### src/rtl/uart_tx_arb.sv
// Multi-channel UART transmit front end: round-robin arbitration of N_CH
// ready/valid sources into a small FIFO drained by a parametrised serializer.
module uart_tx_arb #(
   parameter int CLOCK_FREQ = 125_000_000,
   parameter int BAUD_RATE  = 115_200,
   parameter int N_CH       = 2,
   parameter int DATA_WIDTH = 8,
   parameter int FIFO_DEPTH = 8,
   parameter int PARITY     = 0,
   parameter int STOP_BITS  = 1
) (
   input  logic                             clk,
   input  logic                             rst,
   input  logic [N_CH*DATA_WIDTH-1:0]       data_in,
   input  logic [N_CH-1:0]                  data_in_valid,
   output logic [N_CH-1:0]                  data_in_ready,
   output logic                             serial_out,
   output logic [$clog2(FIFO_DEPTH+1)-1:0]  fifo_count,
   output logic                             busy
);
   localparam int SET = CLOCK_FREQ / BAUD_RATE;
   localparam int TW  = (SET > 1) ? $clog2(SET) : 1;
   localparam int PW  = (N_CH > 1) ? $clog2(N_CH) : 1;
   localparam int AW  = (FIFO_DEPTH > 1) ? $clog2(FIFO_DEPTH) : 1;
   localparam int CW  = $clog2(FIFO_DEPTH + 1);
   localparam int BW  = 4;

   localparam logic [TW-1:0] T_LAST   = TW'(SET - 1);
   localparam logic [PW:0]   NCH_W    = (PW + 1)'(N_CH);
   localparam logic [BW-1:0] D_LAST   = BW'(DATA_WIDTH - 1);
   localparam logic [BW-1:0] S_LAST   = BW'(STOP_BITS - 1);
   localparam logic [CW-1:0] CNT_FULL = CW'(FIFO_DEPTH);
   localparam logic          ODD      = (PARITY == 2);

   typedef enum logic [2:0] {S_IDLE, S_START, S_DATA, S_PAR, S_STOP} state_t;

   state_t                state_q, state_d;
   logic [TW-1:0]         tmr_q, tmr_d;
   logic [BW-1:0]         bit_q, bit_d;
   logic [DATA_WIDTH-1:0] shift_q, shift_d;
   logic                  par_q, par_d;
   logic                  serial_q, serial_d;
   logic [PW-1:0]         ptr_q, ptr_d;
   logic [AW-1:0]         wr_q, wr_d;
   logic [AW-1:0]         rd_q, rd_d;
   logic [CW-1:0]         cnt_q, cnt_d;

   logic [DATA_WIDTH-1:0] mem [FIFO_DEPTH];
   logic [DATA_WIDTH-1:0] wdata;
   logic [DATA_WIDTH-1:0] rdata;
   logic [PW-1:0]         gnt;
   logic                  found;
   logic                  full;
   logic                  empty;
   logic                  push;
   logic                  pop;
   logic                  tick;

   assign full  = (cnt_q == CNT_FULL);
   assign empty = (cnt_q == '0);
   assign tick  = (tmr_q == T_LAST);
   assign rdata = mem[rd_q];

   // Round-robin search beginning at ptr_q; ready is a pure function of valid.
   always_comb begin : arb
      logic [PW:0] cand;
      found = 1'b0;
      gnt   = '0;
      cand  = '0;
      for (int i = 0; i < N_CH; i++) begin
         cand = {1'b0, ptr_q} + (PW + 1)'(i);
         if (cand >= NCH_W) cand = cand - NCH_W;
         if (!found && data_in_valid[cand[PW-1:0]]) begin
            found = 1'b1;
            gnt   = cand[PW-1:0];
         end
      end
      wdata = '0;
      for (int i = 0; i < N_CH; i++) begin
         if (gnt == PW'(i)) wdata = data_in[i*DATA_WIDTH +: DATA_WIDTH];
      end
      push          = found && !full && !rst;
      data_in_ready = '0;
      if (push) data_in_ready[gnt] = 1'b1;
   end

   always_comb begin
      ptr_d = ptr_q;
      wr_d  = wr_q;
      if (push) begin
         ptr_d = (gnt == PW'(N_CH - 1)) ? '0 : gnt + PW'(1);
         wr_d  = wr_q + AW'(1);
      end
   end

   // Serializer next state; a pop reloads the shifter and restarts the frame.
   always_comb begin
      state_d = state_q;
      tmr_d   = tmr_q;
      bit_d   = bit_q;
      shift_d = shift_q;
      par_d   = par_q;
      pop     = 1'b0;
      if (state_q != S_IDLE) tmr_d = tick ? '0 : tmr_q + TW'(1);
      unique case (state_q)
         S_IDLE: begin
            tmr_d = '0;
            pop   = !empty;
         end
         S_START: begin
            if (tick) begin
               state_d = S_DATA;
               bit_d   = '0;
            end
         end
         S_DATA: begin
            if (tick) begin
               shift_d = shift_q >> 1;
               if (bit_q == D_LAST) begin
                  state_d = (PARITY != 0) ? S_PAR : S_STOP;
                  bit_d   = '0;
               end else begin
                  bit_d = bit_q + BW'(1);
               end
            end
         end
         S_PAR: begin
            if (tick) begin
               state_d = S_STOP;
               bit_d   = '0;
            end
         end
         S_STOP: begin
            if (tick) begin
               if (bit_q == S_LAST) begin
                  if (empty) state_d = S_IDLE;
                  else       pop     = 1'b1;
               end else begin
                  bit_d = bit_q + BW'(1);
               end
            end
         end
         default: state_d = S_IDLE;
      endcase
      if (pop) begin
         state_d = S_START;
         tmr_d   = '0;
         bit_d   = '0;
         shift_d = rdata;
         par_d   = (^rdata) ^ ODD;
      end
   end

   always_comb begin
      rd_d  = pop ? rd_q + AW'(1) : rd_q;
      cnt_d = cnt_q;
      unique case ({push, pop})
         2'b10:   cnt_d = cnt_q + CW'(1);
         2'b01:   cnt_d = cnt_q - CW'(1);
         default: cnt_d = cnt_q;
      endcase
      unique case (state_d)
         S_START: serial_d = 1'b0;
         S_DATA:  serial_d = shift_d[0];
         S_PAR:   serial_d = par_d;
         default: serial_d = 1'b1;
      endcase
   end

   always_ff @(posedge clk) begin
      if (rst) begin
         state_q  <= S_IDLE;
         tmr_q    <= '0;
         bit_q    <= '0;
         serial_q <= 1'b1;
         ptr_q    <= '0;
         wr_q     <= '0;
         rd_q     <= '0;
         cnt_q    <= '0;
      end else begin
         state_q  <= state_d;
         tmr_q    <= tmr_d;
         bit_q    <= bit_d;
         serial_q <= serial_d;
         ptr_q    <= ptr_d;
         wr_q     <= wr_d;
         rd_q     <= rd_d;
         cnt_q    <= cnt_d;
      end
   end

   // Datapath storage carries no reset; contents are only trusted via the pointers.
   always_ff @(posedge clk) begin
      shift_q <= shift_d;
      par_q   <= par_d;
      if (push) mem[wr_q] <= wdata;
   end

   assign serial_out = serial_q;
   assign fifo_count = cnt_q;
   assign busy       = (state_q != S_IDLE) || !empty;

endmodule

### config.mk
export PLATFORM = asap7
export DESIGN_NAME = uart_tx_arb
export DESIGN_NICKNAME = d
export VERILOG_FILES = /design/src/rtl/uart_tx_arb.sv
export SDC_FILE = /design/constraint.sdc
export NUM_CORES = 1
export LEC_CHECK = 0
export BUFFER_PORTS_ARGS = -buffer_cell BUFx2_ASAP7_75t_R
export CAP_MARGIN = 20
export CORE_MARGIN = 1
export CORE_UTILIZATION = 50
export CORNER = TC
export CTS_BUF_LIST = BUFx2_ASAP7_75t_R
export CTS_CLUSTER_SIZE = 28
export DETAILED_ROUTE_END_ITERATION = 7
export HOLD_SLACK_MARGIN = 10.0
export MAX_ROUTING_LAYER = M5
export PLACE_DENSITY = 0.69
export SYNTH_ARGS = -nofsm -noshare
export SYNTH_HDL_FRONTEND = slang
export SYNTH_SLANG_ARGS = --single-unit
### constraint.sdc
# times in ps, capacitances in fF
create_clock -name clk -period 480 [get_ports clk]
set_clock_uncertainty 5 [all_clocks]
set_input_delay 96 -clock clk [delete_from_list [all_inputs] [get_ports clk]]
set_output_delay 96 -clock clk [all_outputs]
set_load 1 [all_outputs]
---- After elaboration in Yosys (flattened, before gate mapping) ----
Memories as Yosys holds them, arrays and structs flattened. A register that Yosys moved wholly into a read port is not among the register bits.
Index checks and enable logic that the tools add are counted.
storage, ports and cells
  memories ................................ 1
  logic and storage cells ................. 112
  RAM bits ................................ 64
  output and inout bits ................... 8
  input port bits ......................... 20
  bits in registers ....................... 39
memory list
  memory  depth  bits a word  read ports  clocked after memory_dff  wr ports  line  text
  mem     8      8            1           1                         1         48    logic [DATA_WIDTH-1:0] mem [FIFO_DEPTH];
cells by class
  equality and inequality tests ........... 16
  order comparisons ....................... 6
  muxes and demuxes ....................... 45
  reduce and logical (&&, ||, !) cells .... 23
  $add $sub $neg .......................... 10
operator list
  cell                                                                    count
  8-bit two-way mux                                                       4
  3-bit two-way mux                                                       10
  4-bit two-way mux                                                       5
  1-bit two-way mux                                                       18
  3-bit one-hot mux with 5 select lines                                   1
  3-bit by 2-bit equality test with 1-bit output (second input constant)  4
  4-bit one-hot mux with 3 select lines                                   1
  11-bit by 1-bit adder with 11-bit output (second input constant)        1
  11-bit equality test (second input constant)                            1
  11-bit two-way mux                                                      1
  4-bit by 1-bit adder with 4-bit output (second input constant)          2
  4-bit logical NOT                                                       2
  4-bit one-hot mux with 2 select lines                                   1
  8-bit XOR reduction                                                     1
  3-bit by 1-bit adder with 3-bit output (second input constant)          2
  3-bit by 1-bit equality test with 1-bit output (second input constant)  2
  1-bit by 2-bit < comparator with 1-bit output (second input constant)   3
  2-bit inequality test (second input constant)                           3
  2-bit nonzero test                                                      3
  3-bit nonzero test                                                      2
  5-bit AND reduction                                                     1
  4-bit by 3-bit equality test with 1-bit output (second input constant)  1
  4-bit equality test (second input constant)                             1
  1-bit logical AND                                                       4
  other kinds (21)                                                        26

---- Logic depth before layout (Yosys ltp) ----
Gate-level depths: netlist of run 1.
  word-level depth ........................ 13
  depth in mapped cells ................... 11
  depth with buffers taken out ............ 10

---- Least setup slack after synthesis of run 1 ----
No wires, ideal clock.
  path kind ............................... reg2reg
  start point ............................. reg tmr_q[4]
  end point ............................... reg cnt_q[2] (netlist: fifo_count[2])
  path slack .............................. 103.9 ps
  required time ........................... 453.9 ps
  arrival time ............................ 349.9 ps
  stages on the path, launching flop included .. 11
  clock period less this slack ............ 376.1 ps
  library setup time ...................... 21.1 ps
  cells stage by stage .................... DFFHQNx1 -> OR4x1 -> OR4x1 -> OA21x2 -> NOR2x1 -> BUFx2 -> AND2x2 -> FAx1 -> AND3x1 -> OR3x1 -> AOI21x1
on the way
  word-level cells in the longest chain between the ends .. 5
  elaborated cells on any way between the ends .. 7
  those cells by class .................... eq/ne (3); mux (3); reduce/logical (1)
ends and longest elaborated chain
  what                                                                                          line  text
  start, declared                                                                               38    logic [TW-1:0] tmr_q, tmr_d;
  start signal, assigned                                                                        182   tmr_q <= tmr_d;
  11-bit equality test (*)                                                                      61    assign tick = (tmr_q == T_LAST);
  1-bit two-way mux (*)                                                                         134   if (tick) begin
  1-bit one-hot mux with 2 select lines (*)                                                     105   unique case (state_q)
  2-bit by 1-bit equality test with 1-bit output / 2-bit equality test (equally long branches)  157   unique case ({push, pop})
  4-bit one-hot mux with 2 select lines / 2-bit nonzero test (equally long branches)            --
  end signal, assigned                                                                          188   cnt_q <= cnt_d;
  end, declared                                                                                 46    logic [CW-1:0] cnt_q, cnt_d;
Every way passes the cells marked *; elsewhere a longest branch is shown, timed or not.
A chain may end at the register's enable or synchronous reset.

---- Worst setup path after layout of run 1 ----
  start point ............................. reg cnt_q[2] (netlist: fifo_count[2])
  end point ............................... out data_in_ready[1]
on the way
  word-level cells in the longest chain between the ends .. 5
ends and longest elaborated chain
  what                             line  text
  4-bit equality test              59    assign full = (cnt_q == CNT_FULL);
  1-bit logical NOT                82    push = found && !full && !rst;
  1-bit logical AND (2 in series)  82
  2-bit two-way mux                84    if (push) data_in_ready[gnt] = 1'b1;
  end, declared                    16    output logic [N_CH-1:0] data_in_ready,
Every way passes these cells.

==> results of run 1 <==
## kinds of logic after synthesis
group | Yosys count | synth area share (%)
simple gates | 241 | 28.0
xor+xnor | 11 | 2.21
buf+inv | 99 | 7.24
compound gates | 159 | 23.6
flops | 106 | 38.7
fa+ha+maj | 1 | 0.255
## per-layer routing
metal	wire length, um	part of all wire (%)
M7	0	0
M6	0	0
M5	22	1.6
M4	84	6.1
M3	697	51
M2	570	41
## sequential cells by signal (all words and copies together), names as in the netlist, named ones only
signal and cells:
fifo_count 4, wr_q 3, ptr_q 1, shift_q 8, tmr_q 11, par_q 1, rd_q 3, mem 64
bit_q 4, state_q 3, serial_out 1
## worst paths after layout
| check | to | slack (ps) |
|---|---|---|
| max | data_in_ready[1] | 62 |
| max reg2reg | par_q$_DFF_P_ | 104 |
| min reg2reg | shift_q[7]$_DFFE_PP_ | 58 |
| min | fifo_count[2]$_SDFFE_PP0P_ | 31 |
## worst max-delay path, cell delays in order, from the launching register on
cell	delay [ps]
DFFHQNx1_ASAP7_75t_R	80
AND3x1_ASAP7_75t_R	48
AOI221x1_ASAP7_75t_R	52
AND2x2_ASAP7_75t_R	42
BUFx2_ASAP7_75t_R	21
## synthesized netlist by cell type
cell type	count
NAND3x1_ASAP7_75t_R	2
NAND2x1_ASAP7_75t_R	112
AO211x2_ASAP7_75t_R	8
OA31x2_ASAP7_75t_R	1
BUFx6f_ASAP7_75t_R	4
OR4x1_ASAP7_75t_R	6
NOR3x1_ASAP7_75t_R	14
AND4x1_ASAP7_75t_R	5
XOR2x2_ASAP7_75t_R	4
BUFx2_ASAP7_75t_R	20
OR3x1_ASAP7_75t_R	38
OAI21x1_ASAP7_75t_R	4
AO221x1_ASAP7_75t_R	7
AND2x2_ASAP7_75t_R	22
INVx1_ASAP7_75t_R	65
AO21x1_ASAP7_75t_R	14
DFFHQNx1_ASAP7_75t_R	106
FAx1_ASAP7_75t_R	1
BUFx4f_ASAP7_75t_R	1
OA211x2_ASAP7_75t_R	39
OA21x2_ASAP7_75t_R	73
XNOR2x2_ASAP7_75t_R	7
AOI221x1_ASAP7_75t_R	1
AOI21x1_ASAP7_75t_R	4
AO22x1_ASAP7_75t_R	1
BUFx3_ASAP7_75t_R	9
NOR2x1_ASAP7_75t_R	13
AOI211x1_ASAP7_75t_R	7
OR2x2_ASAP7_75t_R	8
AND3x1_ASAP7_75t_R	21
## power by group
part	total, mW	internal, mW	switching (mW)
registers	0.435	0.385	0.0499
clock network	0.121	0.0296	0.0915
logic	0.492	0.250	0.241
## stage by stage
| step | hold WS, ps | setup WS, ps | total power [mW] | cell area, um2 | util, % |
|---|---|---|---|---|---|
| 2_1_floorplan | 54.7 | 104 | 0.896 | 79.9 | - |
| 3_3_place_gp | 56.8 | 100 | 0.934 | 82.0 | 52.5 |
| 3_5_place_dp | 58.1 | 96.2 | 0.939 | 82.0 | 52.5 |
| 4_1_cts | 28.3 | 62.6 | 1.05 | 83.5 | 53.5 |
| 5_1_grt | 25.0 | 47.8 | 1.09 | 83.5 | 53.5 |
| 6_report | 31.2 | 62.3 | 1.05 | 83.5 | 53.5 |
## final cells by class
| cell class | count | area [um2] |
|---|---|---|
| Clock buffer | 11 | 0.802 |
| Clock inverter | 5 | 0.700 |
| Fill cell | 803 | 72.7 |
| Inverter | 65 | 2.84 |
| Multi-Input combinational cell | 412 | 43.2 |
| Sequential cell | 106 | 30.9 |
| Tap cell | 92 | 2.68 |
| Timing Repair Buffer | 31 | 2.38 |
==> impl.org, run 1 <==
** Global routing
- Global route overflow :: 0
- In the global route stage, M3 resource usage came out at around 17%.
- Maximum number of pins on one net before global-route repair :: 65
- Overall Global Routing Usage :: a little over a tenth
- The number of global-route vias before repair is 4813.
- Routing layer with the top usage in global route :: M2
- M2 demand-to-capacity share in global routing :: 18.3%
- In the global route stage, M4 resource usage came out at 2.23%.
- Global-route wire length before repair :: 2230 um

** Outcome
- The flow ran to the end, and the final reports show no timing, DRC or antenna violations.

** Synth
- After synthesis the cells add up to 79.9 um2.
- Top cell type's share of synthesized area :: 38.7%
- Synthesis produced a netlist whose cell count is 617.
- Each instance of the synthesized netlist takes up on average 0.129 um2.
- Sequential element share of the synthesized area :: roughly two fifths
- The biggest area contributor in the post-synthesis netlist is DFFHQNx1_ASAP7_75t_R.
- Synthesis inferred about 110 register bits.
- For this run, the number of Yosys warnings is 1.
- Post-synth net total :: 638
- Sorting the synthesized cells by area gives the leading types as DFFHQNx1_ASAP7_75t_R (39%), NAND2x1_ASAP7_75t_R (12%), OA21x2_ASAP7_75t_R (9.3%).
- Number of distinct library cells after synthesis :: 30

** Pwr
- Dividing total power by cell area gives a power density of 12500 nW/um2.
- Worst VDD drop :: 0.00310 V
- Leak :: 69.6 nW

** STA
- The number of slew-limit violations in the final report was 0.
- Slew @ Worst Pin :: ~160 ps
- Portion of the clock cycle consumed by the worst path in the final layout :: around 87%
- Final setup violation count :: 0
- Setup total negative slack on the finished layout was measured at 0 ps.
- Min Clock Period, post-route :: 418 ps
- Setup repair after global routing missed its margin :: false
- The worst pin sits at a relative slew slack of 50.9%.
- Max Clk Rate :: 2390 MHz
- The hold violation count in the final report was 0.

** Clock tree
- In this run, CTS created clock tree buffers numbering 9.
- Post-CTS setup buffer count :: 0
- In this run the clock root is driven by a BUFx2_ASAP7_75t_R.
- The H-tree was split into 3 levels.
- Number of buffers inserted by hold repair at cts :: 0
- Gates resized during post-CTS repair numbered 0.
- Register clock-pin slew on the reported worst setup and hold paths :: 52 ps
- TritonCTS built the clock tree.
- For this design, the sink count on the clock tree is roughly 110.
- Clock latency on the worst-skew pair, taken at its later pin, is 74 ps.
- Counting along the longest clock path gives a buffer depth of 2.

** Route
- DRT Wirelength :: ~1400 um
- Post-detailed-route wirelength per cell :: 1.90 um
- Count of vias placed by the detailed router :: 5117
- After detailed routing, the number of vias per cell comes to 7.09.
- First-pass DRT Iterations :: 4
- After detailed routing, the number of remaining DRC violations is 0.
- Number of violations reported at the end of detailed-routing iteration 0 :: ~140
- Once detail routing completed, the nets flagged for antenna violations numbered 0.

** Worst setup path
- Kind of end point of the critical path :: output pin
- The critical path is of the flip-flop to output pin type.
- STA puts the critical path data required time at between 300 and 400 ps.
- Worst-case reg-to-reg path depth :: 7
- STA classifies the critical path startpoint as a flip-flop.
- Data on the critical path arrives at its endpoint at 317 ps.
- Largest fanout of any net on the critical path :: 6
- Worst setup startpoint :: fifo_count[2]$_SDFFE_PP0P_

** Flow run
- Max Cap Violations :: 0

** Hold path
- Launch instance of the worst min-delay path :: rst
- Path type of the worst min-delay path :: input port to flip-flop
- The worst hold path passes through 2 cells.

** Floorplan
- Number of core rows :: between 40 and 50
- Width of the chip :: ~15 um
- 28 I/O pins were placed.
- Y dimension of the die :: 14.6 um
- Die Footprint :: 214 um2
- Core Area :: around 160 um2
- Initial Util :: between 50 and 60%

** Place
- IO Port Bufs :: 27
- Last weighted congestion value of the routability-driven placer :: 0.622
- After detailed placement, the design holds a cell count of 706.
- The wire-length estimate of the detail-placed layout is 993 um.

** Layout
- After the last flow step, the layout net total stands at 646.
- Antenna diode count :: 0
- In the layout the commonest cells are NAND2x1_ASAP7_75t_R (112), DFFHQNx1_ASAP7_75t_R (105), OA21x2_ASAP7_75t_R (73).
- Compared with the post-synthesis result, the final layout area differs by 4.54%.
- Fraction of final layout cells sized beyond drive strength 1 :: 33.3%
- The finished layout holds between 700 and 800 standard cells, fillers aside.
- The library cell used most frequently in the layout, excluding fill and tap cells, is NAND2x1_ASAP7_75t_R.
No activity file was read; power rests on OpenSTA's default activity.
==> inputs of run 2 (changes only) <==
Settings changed: CORE_MARGIN 1 to 0.5, CTS_BUF_LIST BUFx2_ASAP7_75t_R to BUFx16f_ASAP7_75t_R.
==> run 2 against run 1 <==
Effect of this change: die area decreased by 13%; count of clock-buffer cells in the layout fell by 2; final area rose by 2.3%; sequential power grew 1%; wire length shrank 3.2%; highest routed layer unchanged.
==> impl.org, run 2 (synthesis results as in run 1) <==
** Route
- The highest metal layer carrying signal wires in the routed design is M5.
- Wire segments on M3 add up to 676 um in the final route.
- Routed length on M4 :: about 66 um
- Antenna viol nets, final :: 0
- The detailed router placed 5098 vias in this run.
- After detailed routing, the number of remaining DRC violations is 0.
- Number of violations reported at the end of detailed-routing iteration 0 :: 71
- DRT Wirelength :: 1330 um
- First-pass DRT Iterations :: 3
- Total routed wire length on the M2 layer :: 561 um
- Post-detailed-route wirelength per cell :: 1.84 um
- Using the TritonRoute via totals, the vias-per-cell ratio works out to 7.06.

** Clock tree
- Resize count post-CTS :: 0
- Buffer type at the clock tree root :: BUFx16f_ASAP7_75t_R
- Max Buffers Root-to-Sink :: 2
- For this design, the sink count on the clock tree is approximately 110.
- Total CTS buffers :: 9
- TritonCTS clock tree :: done
- After clock tree synthesis, the clock-pin slew on the worst setup and hold paths is 13 ps.
- Number of buffers inserted by hold repair at cts :: 0
- The H-tree was split into 3 levels.
- Clock Latency Late Sink :: 52 ps
- Post-CTS timing repair inserted 0 buffers for setup.

** Floorplan
- Ports :: 28
- Y dimension of the die :: roughly 14 um
- The region available for standard cell placement spans 156 um2.
- Die Footprint :: 186 um2
- Initial Util :: 51.1%
- Width of the chip :: approximately 14 um
- The floorplan has 46 rows.

** Worst setup path
- Largest fanout of any net on the critical path :: 6
- R2R setup slack :: 95 ps
- Cell Chain, Critical Path :: AND3x1, AOI221x1, AND2x2, BUFx2
- Worst EP arrival :: 284 ps
- Worst setup path category :: flip-flop to output pin
- Endpoint of the worst-slack reg-to-reg timing path :: par_q$_DFF_P_
- Counting cells, the worst reg-to-reg path comes to 8.
- On the critical path, the stage with the largest delay is an instance of DFFHQNx1_ASAP7_75t_R.
- Kind of end point of the critical path :: output pin
- Biggest cell delay along the critical path :: between 70 and 80 ps
- STA classifies the critical path startpoint as a flip-flop.
- Worst endpoint required time :: 379 ps

** STA
- Setup repair after global routing left no endpoint under its margin.
- Min Clock Period, post-route :: 385 ps
- Portion of the clock cycle consumed by the worst path in the final layout :: about four fifths
- Final max-slew violation count :: 0
- Max Clk Rate :: 2600 MHz
- Worst rel slew slack :: a little over half
- For the final routed database, the setup TNS stands at 0 ps.
- Minimum setup slack in the final design :: 95.2 ps
- Final hold violation count :: 0
- At the pin with the least slew margin, the transition time is about 150 ps.
- Setup violations remaining at the end of the flow were counted as 0.

** Layout
- The finished layout holds 722 standard cells, fillers aside.
- Of the cells placed in the final design, the portion with a size suffix greater than 1 is 33.0%.
- Commonest cells after routing, fill and taps aside :: NAND2x1_ASAP7_75t_R (112), DFFHQNx1_ASAP7_75t_R (105), OA21x2_ASAP7_75t_R (73)
- More flip-flops sit in one register than any other, and that register is mem.
- Largest register FFs :: 64
- The largest registers in the layout are mem x64, tmr_q x11, shift_q x8.
- The library cell used most frequently in the layout, excluding fill and tap cells, is NAND2x1_ASAP7_75t_R.
- Area grow syn2layout :: 6.90%
- Final nets :: 646
- After routing the design area is ~85 um2.
- Antenna diode count :: 0

** Hold path
- The worst hold path belongs to the class flip-flop to flip-flop.
- Number of cells on the worst hold path :: 2
- Launch instance of the worst min-delay path :: shift_q[7]$_DFFE_PP_
- The worst hold path terminates at shift_q[7]$_DFFE_PP_.

** Global routing
- Global route overflow :: 0
- The first global-routing pass estimated 2170 um of wire.
- Maximum number of pins on one net before global-route repair :: 65
- Overall Global Routing Usage :: between 10% and 20%
- Number of global-route vias before repair :: 4738

** Place
- Placed cell area :: 82.0 um2
- Once placement completed, the tool counted placed cells totaling 706.
- Setup Slack @ Placement :: ~95 ps
- Half-perimeter wire length after placement :: 964 um
- Port buffering added 27 buffers.
- Last weighted congestion value of the routability-driven placer :: 0.566

** Pwr
- Sequential cells burn 37.7% of the power.
- Internal Pwr Total :: slightly below 800 uW
- The share of total power dissipated in the clock network is 20.4%.
- Combinational logic is responsible for 41.9% of the overall power.
- Net switching is roughly a third of the power.
- Net switching power of the design :: 393 uW
- Total power density per cell area :: 13700 nW/um2
- Across the VDD grid, the largest voltage drop is 0.00345 V.
- Power consumption :: roughly 1.2 mW
- For this design the static power due to leakage is about 73 nW.

** Outcome
- The run finished with clean final reports.

** Flow run
- Max Cap Violations :: 0
## run 2: worst max-delay path, delay by kind of cell, from the launching register on
| family | cells | cell delay, ps |
|---|---|---|
| simple gates | 2 | 90 |
| flops | 1 | 70 |
| compound gates | 1 | 51 |
| buf+inv | 1 | 21 |
## run 2: routing by layer
metal,GRT usage (%),up-vias
M1,-,2097
M2,21.4,2784
M3,19.3,193
M4,1.51,24
M5,2.40,0
M6,-,0
M7,-,-
## run 2: metrics by stage
stage	hold slack (ps)	utilization, %
finish	58.3	54.7
global route	59.1	54.7
CTS	58.2	54.7
detailed placement	57.7	52.5
global placement	57.1	52.5
floorplan	54.7	-
## run 2: how the worst max path moves through the flow
stage	to	depth (start not counted)	slack, ps	startpoint
detailed placement	par_q$_DFF_P_	8	95	flip-flop
floorplan	fifo_count[2]$_SDFFE_PP0P_	10	104	tmr_q[4]$_SDFFE_PP0P_
finish	data_in_ready[1]	4	95	fifo_count[2]$_SDFFE_PP0P_
CTS	par_q$_DFF_P_	8	94	flip-flop
global placement	par_q$_DFF_P_	8	97	flip-flop
global route	par_q$_DFF_P_	8	81	flip-flop
## run 2: cell type report
class	instances	area, um2
fillers	781	70.9
multi-input cells	412	43.2
flip-flops and latches	106	30.9
clock buffers	9	2.89
inverters	65	2.84
well taps	92	2.68
repair buffers	31	2.38
clock inverters	7	0.496
## run 2: power groups by stage
stage	sequential (mW)	combinational, mW	clock [mW]
after floorplan	0.444	0.452	0
after global placement	0.448	0.484	0
after detailed placement	0.449	0.489	0
after CTS	0.442	0.491	0.240
after global routing	0.445	0.514	0.248
final	0.441	0.489	0.238
